===== config.mk =====
export PLATFORM = ihp-sg13g2
export DESIGN_NAME = instr_cache_refill
export DESIGN_NICKNAME = d
export VERILOG_FILES = /design/src/rtl/instr_cache_refill.sv
export SDC_FILE = /design/constraint.sdc
export NUM_CORES = 1
export LEC_CHECK = 0
export ABC_AREA = 1
export BUFFER_PORTS_ARGS = -buffer_cell sg13g2_buf_1
export CAP_MARGIN = 20
export CELL_PAD_IN_SITES_DETAIL_PLACEMENT = 0
export CELL_PAD_IN_SITES_GLOBAL_PLACEMENT = 1
export CORE_MARGIN = 20
export CORE_UTILIZATION = 35
export CTS_CLUSTER_DIAMETER = 100
export DETAILED_ROUTE_END_ITERATION = 16
export GPL_TIMING_DRIVEN = 0
export PLACE_DENSITY_LB_ADDON = 0.1
export RECOVER_POWER = 25
export SYNTH_ARGS = -nofsm -noshare
export SYNTH_HDL_FRONTEND = slang
export SYNTH_SLANG_ARGS = --single-unit

===== constraint.sdc =====
create_clock -name CLK -period 3.03 [get_ports CLK]
set_clock_uncertainty 0.1 [all_clocks]
set_input_delay 0.303 -clock CLK [delete_from_list [all_inputs] [get_ports CLK]]
set_output_delay 0.303 -clock CLK [all_outputs]
set_load 0.005 [all_outputs]

===== src/rtl/instr_cache_refill.sv =====
// Instruction-cache line refill engine: fetches one line as eight beats into the core.
// Optional perf counters (miss_cnt, cyc_cnt) enabled by defining ICACHE_PERF_CNT_EN.
module instr_cache_refill #(
    parameter int asize = 32,
    parameter int dsize = 32,
    parameter int bbits = 5,
    parameter int bsize = 8 << bbits,
    parameter int beats = bsize / dsize
) (
    input  logic             CLK,
    input  logic             RESET,
    input  logic             SYS,
    input  logic             fetch_req,
    input  logic [asize-1:0] fetch_addr,
    input  logic             hit1,
    output logic [asize-1:0] core_addr,
    output logic             bwrite,
    output logic [bsize-1:0] block_out,
    output logic             stall,
    output logic             mem_req,
    output logic [asize-1:0] mem_addr,
    input  logic             mem_grant,
    input  logic             mem_rvalid,
    input  logic [dsize-1:0] mem_rdata,
    output logic [31:0]      miss_cnt,
    output logic [31:0]      cyc_cnt
);

    localparam int cw = $clog2(beats);
    localparam int iw = $clog2(bsize);

    localparam logic [2:0] IDLE  = 3'd0;
    localparam logic [2:0] REQ   = 3'd1;
    localparam logic [2:0] FILL  = 3'd2;
    localparam logic [2:0] WRITE = 3'd3;
    localparam logic [2:0] DONE  = 3'd4;

    logic [2:0]       state_q, state_d;
    logic [asize-1:0] line_q, line_d;
    logic [cw-1:0]    cnt_q, cnt_d;
    logic [bsize-1:0] blk_q, blk_d;
    logic             disc_q, disc_d;
    logic [iw-1:0]    lsb;

    // Beat 0 lands in the MSBs, matching the core's word-0 position.
    assign lsb = iw'((beats - 1 - int'(cnt_q)) * dsize);

    always_comb begin
        state_d = state_q;
        line_d  = line_q;
        cnt_d   = cnt_q;
        blk_d   = blk_q;
        disc_d  = disc_q;
        unique case (state_q)
            IDLE: begin
                if (fetch_req && !hit1 && !SYS) begin
                    line_d  = {fetch_addr[asize-1:bbits], {bbits{1'b0}}};
                    state_d = REQ;
                end
            end
            REQ: begin
                if (mem_grant) begin
                    state_d = FILL;
                    cnt_d   = '0;
                    if (SYS) disc_d = 1'b1;
                end else if (SYS) begin
                    state_d = IDLE;
                end
            end
            FILL: begin
                if (SYS) disc_d = 1'b1;
                if (mem_rvalid) begin
                    blk_d[lsb +: dsize] = mem_rdata;
                    cnt_d = cnt_q + cw'(1);
                    if (cnt_q == cw'(beats - 1)) state_d = WRITE;
                end
            end
            WRITE: begin
                if (SYS) disc_d = 1'b1;
                state_d = DONE;
            end
            DONE: begin
                disc_d  = 1'b0;
                state_d = IDLE;
            end
            default: state_d = IDLE;
        endcase
    end

    always_ff @(posedge CLK) begin
        if (RESET) begin
            state_q <= IDLE;
            line_q  <= '0;
            cnt_q   <= '0;
            blk_q   <= '0;
            disc_q  <= 1'b0;
        end else begin
            state_q <= state_d;
            line_q  <= line_d;
            cnt_q   <= cnt_d;
            blk_q   <= blk_d;
            disc_q  <= disc_d;
        end
    end

    assign core_addr = (state_q == IDLE) ? fetch_addr : line_q;
    assign bwrite    = (state_q == WRITE) && !disc_q && !SYS;
    assign block_out = blk_q;
    assign mem_req   = (state_q == REQ);
    assign mem_addr  = line_q;
    assign stall     = ((state_q == IDLE) && fetch_req && !hit1) ||
                       (state_q != IDLE);

`ifdef ICACHE_PERF_CNT_EN
    logic [31:0] miss_cnt_q, miss_cnt_d;
    logic [31:0] cyc_cnt_q, cyc_cnt_d;

    always_comb begin
        miss_cnt_d = miss_cnt_q;
        cyc_cnt_d  = cyc_cnt_q;
        if (state_q == IDLE && state_d == REQ) miss_cnt_d = miss_cnt_q + 32'd1;
        if (stall) cyc_cnt_d = cyc_cnt_q + 32'd1;
    end

    always_ff @(posedge CLK) begin
        if (RESET) begin
            miss_cnt_q <= '0;
            cyc_cnt_q  <= '0;
        end else begin
            miss_cnt_q <= miss_cnt_d;
            cyc_cnt_q  <= cyc_cnt_d;
        end
    end

    assign miss_cnt = miss_cnt_q;
    assign cyc_cnt  = cyc_cnt_q;
`else
    assign miss_cnt = '0;
    assign cyc_cnt  = '0;
`endif

endmodule


==> results.md, run 1 <==
* Worst rel slew slack at 83.6%
* Fillers at 4514
* Reg-to-Reg End: block_out[12]$_SDFFE_PP0P_
* VDD IR-drop max at 6230 uV
* Post-synth top area share at 54.1%
* HP Class: input pin to register
* Non-filler cells, final at 2337
* Commonest non-fill, non-tap cell in the layout: buf_1
* Outcome: completed
* Power Dens Cells at 280 mW/mm2
* Syn Inst Count at 1480
* CP Max Fanout at 8
* Antenna viol nets, final at 0
* Largest net degree at the start of global routing at 9
* Metal3 wire len at 35500 um
* Drt via density at 4.98
* Total CTS buffers at 46
* Metal2 WL at 39600 um
* Critical path capture point type: output pin
* Clk buf depth at 3
* Max Cap Viol at 0
* Min cycle time layout at 2.12 ns
* Fmax at 472 MHz
* Leakage at 2.62 uW
* Later-pin clock latency in the skew report at 0.32 ns
* Area after DPL at 0.0321 mm2
* CTS tree: built
* Worst EP arrival at 1.72 ns
* Unique masters post-synth at 24
* Hold Violations, Final at 0
* H-tree depth at 3
* DRC Markers at 0
* Final wirelength at 76400 um
* Hold_buf cts at 0
* Most frequent cells in the layout: buf_1 (592), dfrbpq_1 (290), tiehi (290), nor2_2 (243), nor2_1 (151)
* CTS clk-pin slew, worst paths at 0.03 ns
* Initial DRT Pass Iterations at 4
* Worst flop-to-flop path startpoint: state_q[1]$_SDFFE_PP0P_
* Vias at 11627
* Design area at 0.0342 mm2
* # diodes at 0
* Gr usage total at 10.0%
* Wire length on Metal4 at 1250 um
* YS warnings at 1
* HP Start: fetch_addr[22]
* Crit start category: register
* Pins over their fanout limit at 0
* Ports at 458
* Well-Tap Cells at 0
* Final setup vio count at 0
* R2R setup slack at 1.21 ns
* Avg WL per Cell at 32.7 um
* Number of antenna violations at the first check in global routing at 0
* Path depth of the worst reg2reg path at 10
* Hold Worst Slack at 0.103 ns
* Final-stage net count at 2405
* Grt ovf at 0
* TNS Setup at 0 ns
* 1st-iter DRT viols at 456
* Hold Path Depth at 3
* Synthesized area per cell at 17.7 um2
* Post-CTS resize count at 0
* Final Max Tran Viols at 0
* Cell area after synthesis at 0.0263 mm2
* Buffers on Ports at 355
* Final WS setup at 0.911 ns
* Die W at 314 um
* Slew @ Worst Pin at 0.411 ns
* Sequential cell area at 0.0142 mm2
* Die area at 0.0986 mm2
* First-pass GRT wire length at 107000 um
* Global placement routability congestion at 0.568
* Vias in the first global route at 12513
* Final worst path period share at 69.9%
* Die H at 314 um
* CTS sink cnt at 290
* Post-synthesis register bit count at 290
* Area grow syn2layout at 30.2%
* Starting Density at 35.8%
* Unrepaired setup endpoints after global routing: false
* Setup WS pre-CTS at 0.905 ns
* WHS Endpoint: mem_addr[22]$_SDFFE_PP0P_
* Layout cell share with drive strength beyond 1 at 20.8%
* Core Rows at 71
* Post-CTS setup buffer count at 0
* Total core area at 0.0734 mm2
* Post-DP HPWL at 61800 um
* CTS Root Buffer Type: buf_8
* Area leader, netlist: dfrbpq_1
* Multi-input gate area at 0.00891 mm2
* Crit Path Category: register to output pin
* Top post-synthesis cells by area: dfrbpq_1 (54%), nor2_2 (10%), nor3_2 (7.5%)
* DP Cell Count at 2286
* Critical Path RT at 2.63 ns
* Fraction of the yosys area taken by sequential cells at 54.1%
==> synthesized netlist by cell type, drive strengths merged <==
library cell and number:
a21oi 97, nand2b 2, o21ai 122, nor2b 6, tiehi 1, nand3b 2, tielo 1, nand4 2
dfrbpq 290, nand3 4, nor2 394, nand2 50, nor3 195, inv 112, buf 202
==> how the worst max path moves through the flow <==
| stage | start | to | slack, ns | cells past startpoint |
|---|---|---|---|---|
| after floorplan | state_q[1]$_SDFFE_PP0P_ | block_out[175]$_SDFFE_PP0P_ | 1.82 | 10 |
| after global placement | RESET | block_out[161]$_SDFFE_PP0P_ | 1.25 | 4 |
| after detailed placement | RESET | block_out[164]$_SDFFE_PP0P_ | 0.91 | 7 |
| after CTS | state_q[0]$_SDFFE_PP0P_ | core_addr[9] | 0.87 | 10 |
| after global routing | state_q[0]$_SDFFE_PP0P_ | core_addr[11] | 0.68 | 10 |
| final | state_q[0]$_SDFFE_PP0P_ | core_addr[9] | 0.91 | 10 |
==> metal layers <==
layer / vias to the layer above / GRT usage, % / share of wire (%)
Metal3: 95 / 16.9 / 46
Metal1: 6262 / - / -
Metal5: - / 0 / 0
Metal2: 5270 / 23.6 / 52
Metal4: 0 / 0.152 / 1.6
==> area by class of cell <==
class / instances / share of cell area (%)
plain buffers: 202 / 6.98
clock buffers: 51 / 6.07
inverters: 112 / 2.17
multi-input cells: 874 / 26.1
flip-flops and latches: 290 / 41.6
tie cells: 359 / 7.62
repair buffers: 449 / 9.53
==> registers in the layout, summed over array words and instances, names as in the netlist <==
register and flops:
disc_q 1, block_out 256, mem_addr 27, state_q 3, cnt_q 3
==> where the power goes <==
part	internal [uW]	switching (uW)	total (uW)
Clock	2180	1200	3380
Combinational	269	570	839
Sequential	5310	33.9	5340
Total	7750	1800	9560
==> kinds of logic after synthesis <==
family	synth area share (%)
compound gates	7.56
buf+inv	11.9
flops	54.1
other cells	0.0553
simple gates	26.4
==> metrics by stage <==
step	utilization, %	power [uW]
global route	46.6	9860
detailed placement	43.7	6230
CTS	46.6	9600
floorplan	-	5860
finish	46.6	9560
global placement	42.8	6180
==> critical path, stage by stage, from the launching register on <==
cell and delay (ns):
dfrbpq_1 0.20, inv_1 0.09, nand2_1 0.10, nor2_2 0.11, buf_2 0.11, buf_1 0.17
buf_1 0.15, buf_1 0.20, nand2_1 0.08, o21ai_1 0.05, buf_1 0.13
No activity file was read; power rests on OpenSTA's default activity.
==> inputs of run 2 (changes only) <==
==> constraint.sdc (replaced) <==
create_clock -name CLK -period 2.01 [get_ports CLK]
set_clock_uncertainty 0.1 [all_clocks]
set_input_delay 0.201 -clock CLK [delete_from_list [all_inputs] [get_ports CLK]]
set_output_delay 0.201 -clock CLK [all_outputs]
set_load 0.005 [all_outputs]
==> results.md, run 2 (same netlist as run 1, synthesis figures left out) <==
* Outcome: completed
* CTS tree: built
* Critical Path RT at 1.71 ns
* Largest net degree at the start of global routing at 9
* Vias in the first global route at 12638
* Metal3 wire len at 35600 um
* Metal4 usage at 0.152%
* CP Max Fanout at 8
* Routing usage on Metal2 at 23.7%
* Clock group share of total power at 35.1%
* Unrepaired setup endpoints after global routing: false
* Pint at 11800 uW
* Hold Violations, Final at 0
* Crit. Startpoint: state_q[0]$_SDFFE_PP0P_
* Crit path to: core_addr[30]
* Antenna viol nets, final at 0
* Metal3 Use GR at 16.9%
* Utilization after layout at 47.2%
* Final-stage net count at 2434
* DP Cell Count at 2286
* Worst EP arrival at 1.51 ns
* Crit Path Category: register to output pin
* VDD IR-drop max at 10500 uV
* Clk buf depth at 3
* Fmax at 553 MHz
* Area after DPL at 0.0321 mm2
* Drt via density at 4.98
* Wire length on Metal4 at 1410 um
* Hold Worst Slack at 0.0563 ns
* First-pass GRT wire length at 108000 um
* Final Max Tran Viols at 0
* Max Cap Viol at 0
* Number of antenna violations at the first check in global routing at 0
* Grt ovf at 0
* Switching share of power at 18.8%
* Power Dens Cells at 418 mW/mm2
* CTS sink cnt at 290
* Flop pwr share at 55.6%
* Leakage at 2.60 uW
* Non-filler cells, final at 2366
* Design area at 0.0347 mm2
* Slew @ Worst Pin at 0.420 ns
* Total CTS buffers at 46
* Worst flop-to-flop path startpoint: state_q[1]$_SDFFE_PP0P_
* Net load switching power at 2720 uW
* Most frequent cells in the layout: buf_1 (586), dfrbpq_1 (290), tiehi (290), nor2_2 (243), nor2_1 (151)
* Final setup vio count at 0
* Setup WS pre-CTS at -0.0129 ns
* Global placement routability congestion at 0.568
* Critical path capture point type: output pin
* Final WS setup at 0.201 ns
* Buffers on Ports at 355
* Die area at 0.0986 mm2
* CTS clk-pin slew, worst paths at 0.03 ns
* R2R setup slack at 0.31 ns
* Starting Density at 35.8%
* Well-Tap Cells at 0
* DRC Markers at 0
* Avg WL per Cell at 32.4 um
* Layout cell share with drive strength beyond 1 at 20.9%
* 1st-iter DRT viols at 482
* Initial DRT Pass Iterations at 4
* Busiest grt layer: Metal2
* Vias at 11777
* Max reg flops at 256
* CTS Root Buffer Type: buf_8
* Metal2 WL at 39700 um
* Reg-to-Reg End: block_out[77]$_SDFFE_PP0P_
* HP Class: input pin to register
* Crit start category: register
* Path depth of the worst reg2reg path at 9
* Ports at 458
* Worst rel slew slack at 83.2%
* Core Rows at 71
* Gr usage total at 10.0%
* # diodes at 0
* Area grow syn2layout at 32.0%
* Final worst path period share at 90.0%
* Pins over their fanout limit at 0
* Commonest non-fill, non-tap cell in the layout: buf_1
* Die H at 314 um
* Total core area at 0.0734 mm2
* Die W at 314 um
* Later-pin clock latency in the skew report at 0.31 ns
* Post-DP HPWL at 61800 um
* Part of the power in combinational logic at 9.3%
* HP Start: fetch_addr[8]
* Final wirelength at 76700 um
* H-tree depth at 3
* Min cycle time layout at 1.81 ns
run 2: cell types whose count changed in the layout (fill, tap and decap cells not counted), sizes merged:
| cell | delta |
|---|---|
| dlygate4sd3 | +27 |
| buf | +2 |
run 2: power groups by stage:
stage	clock, uW	combinational [uW]	sequential (uW)
3_3_place_gp	0	1200	8120
6_report	5080	1350	8050
3_5_place_dp	0	1270	8120
5_1_grt	5360	1530	8060
4_1_cts	5140	1320	8050
2_1_floorplan	0	717	8120
run 2: final cells by class:
class / instances / area [um2]
repair buffers: 478 / 3740
plain buffers: 202 / 2390
inverters: 112 / 742
fillers: 4481 / 38800
clock buffers: 51 / 2070
tie cells: 359 / 2610
multi-input cells: 874 / 8910
flip-flops and latches: 290 / 14200
run 2: worst min-delay path by stage:
stage	to	depth (start not counted)	slack, ns
after detailed placement	block_out[81]$_SDFFE_PP0P_	2	0.18
after CTS	mem_addr[8]$_SDFFE_PP0P_	3	0.01
after floorplan	block_out[88]$_SDFFE_PP0P_	2	0.17
after global placement	block_out[91]$_SDFFE_PP0P_	2	0.17
after global routing	mem_addr[8]$_SDFFE_PP0P_	3	0.03
final	mem_addr[8]$_SDFFE_PP0P_	3	0.06
run 2: metrics by stage:
step / total power, uW / setup TNS (ns)
6_report: 14500 / 0
4_1_cts: 14500 / 0
5_1_grt: 14900 / 0
3_5_place_dp: 9390 / -0.0244
2_1_floorplan: 8830 / 0
3_3_place_gp: 9310 / 0
run 2: timing repair:
action | CTS | global route
setup endpoints to repair | 10 | 30
hold buffers | 27 | 0
resized for setup | 3 | 8
setup buffers | 0 | 2
hold endpoints to repair | 27 | 0
pin swaps | 0 | 1
run 2: metal layers:
layer / up-vias / share of wire (%)
Metal3: 108 / 46
Metal5: - / 0
Metal1: 6322 / -
Metal2: 5347 / 52
Metal4: 0 / 1.8
run 2: worst max-delay path: stages, from the launching register on:
cell and delay, ns:
dfrbpq_1 0.20, inv_1 0.09, nand2_1 0.10, nor2_2 0.10
buf_2 0.11, buf_2 0.13, buf_1 0.13, buf_2 0.16
o21ai_1 0.08, buf_1 0.10
==> inputs of run 3 (changes only) <==
--- a/config.mk
+++ b/config.mk
@@ -17,6 +17,7 @@
 export GPL_TIMING_DRIVEN = 0
 export PLACE_DENSITY_LB_ADDON = 0.1
 export RECOVER_POWER = 25
+export REMOVE_ABC_BUFFERS = 1
 export SYNTH_ARGS = -nofsm -noshare
 export SYNTH_HDL_FRONTEND = slang
 export SYNTH_SLANG_ARGS = --single-unit
==> results.md, run 3 (same netlist as run 1, synthesis figures left out) <==
* Hold Violations, Final at 0
* Ports at 458
* Max Cap Viol at 0
* Total power at 14300 uW
* Metal3 wire len at 33400 um
* Vias in the first global route at 12072
* H-tree depth at 3
* Unrepaired setup endpoints after global routing: false
* Final worst path period share at 92.0%
* First-pass GRT wire length at 105000 um
* Die area at 0.0986 mm2
* Worst rel slew slack at 85.9%
* Min cycle time layout at 1.85 ns
* Metal4 usage at 0%
* Crit path top cell by count: buf_1
* Crit start category: register
* Leakage at 2.68 uW
* Crit Path Category: register to register
* Initial DRT Pass Iterations at 4
* Final setup vio count at 0
* Wire length on Metal4 at 1060 um
* CTS sink cnt at 290
* Final Max Tran Viols at 0
* Grt ovf at 0
* Final WS setup at 0.160 ns
* Clk buf depth at 3
* Core Rows at 71
* Power Dens Cells at 434 mW/mm2
* Die W at 314 um
* Critical Path RT at 2.11 ns
* Commonest non-fill, non-tap cell in the layout: buf_1
* Total CTS buffers at 46
* R2R setup slack at 0.16 ns
* Drt via density at 5.12
* Non-filler cells, final at 2251
* Worst EP arrival at 1.95 ns
* # diodes at 0
* Number of antenna violations at the first check in global routing at 1
* 1st-iter DRT viols at 409
* VDD IR-drop max at 16400 uV
* Area grow syn2layout at 26.0%
* Switching share of power at 18.6%
* Fmax at 541 MHz
* Outcome: completed
* Clock group share of total power at 35.5%
* Metal3 Use GR at 15.6%
* CTS clk-pin slew, worst paths at 0.03 ns
* Later-pin clock latency in the skew report at 0.33 ns
* TNS Setup at 0 ns
* Layout cell share with drive strength beyond 1 at 20.6%
* Most frequent cells in the layout: buf_1 (501), dfrbpq_1 (290), tiehi (290), nor2_2 (243), nor2_1 (151)
* Avg WL per Cell at 33.1 um
* Max reg flops at 256
* Routing usage on Metal2 at 24.0%
* HP Class: input pin to register
* Slowest CP cell: dfrbpq_1
* Slew @ Worst Pin at 0.354 ns
* Critical path capture point type: register
* Post-DP HPWL at 59600 um
* CTS Root Buffer Type: buf_8
* CP Max Fanout at 8
* Part of the power in combinational logic at 8.4%
* Final wirelength at 74600 um
* Max stage delay on crit path at 0.25 ns
* Global placement routability congestion at 0.554
* Cells along the critical path: inv_4 > nor3_2 > buf_1 > inv_1 > nor2_1 > buf_4 > buf_1 > buf_1 > buf_1 > o21ai_1 > a21oi_1
* Antenna viol nets, final at 0
* Vias at 11515
* Final-stage net count at 2319
* Flop pwr share at 56.1%
* Hold Worst Slack at 0.0787 ns
* Largest net degree at the start of global routing at 9
* Well-Tap Cells at 0
* Setup WS pre-CTS at -0.957 ns
* Pint at 11700 uW
* DRC Markers at 0
* Starting Density at 35.8%
* Die H at 314 um
* Pins over their fanout limit at 0
* Busiest grt layer: Metal2
* DP Cell Count at 2174
* CTS tree: built
* Metal2 WL at 40100 um
* Buffers on Ports at 388
* Net load switching power at 2670 uW
* Gr usage total at 9.70%
* Total core area at 0.0734 mm2
==> run 3: power groups by stage <==
stage | Sequential [uW] | Combinational [uW] | Clock [uW]
after floorplan | 8120 | 543 | 0
after detailed placement | 8120 | 1140 | 0
after CTS | 8050 | 1190 | 5150
after global placement | 8120 | 1090 | 0
final | 8050 | 1200 | 5090
after global routing | 8060 | 1360 | 5370
==> run 3: cell type report <==
type | instances | area [um2]
flip-flops and latches | 290 | 14200
fillers | 4486 | 40300
inverters | 112 | 744
clock buffers | 50 | 2070
clock inverters | 1 | 5.44
tie cells | 359 | 2610
multi-input cells | 874 | 8910
repair buffers | 565 | 4550
==> run 3: through the flow <==
step                util (%)  instance area, um2
global route            45.1               33100
finish                  45.1               33100
detailed placement      41.4               30400
floorplan                  -               26500
global placement        39.9               29300
CTS                     45.0               33000
==> run 3: worst paths after layout <==
kind / start / depth (start not counted) / endpoint
max: state_q[1]$_SDFFE_PP0P_ / 11 / block_out[10]$_SDFFE_PP0P_
min: mem_rdata[0] / 3 / block_out[0]$_SDFFE_PP0P_
max reg2reg: state_q[1]$_SDFFE_PP0P_ / 11 / block_out[10]$_SDFFE_PP0P_
min reg2reg: block_out[86]$_SDFFE_PP0P_ / 2 / block_out[86]$_SDFFE_PP0P_
==> run 3: timing repair <==
item,4_1_cts,5_1_grt
setup endpoints to repair,219,107
hold buffers,28,0
endpoints found under the hold margin,28,0
resized for setup,47,13
pin swaps,2,2
cloned,0,0
setup buffers,3,6
==> run 3: routing by layer <==
layer	up-vias	part of all wire, %
Metal2	5313	54
Metal5	-	0
Metal3	125	45
Metal1	6077	-
Metal4	0	1.4
==> run 3: critical path: cells and delay by family (launching register included) <==
kind	cells	cell delay [ns]
buffers and inverters	7	0.94
AND/OR/NAND/NOR	2	0.27
flip-flops	1	0.25
AO/OA/AOI/OAI	2	0.17
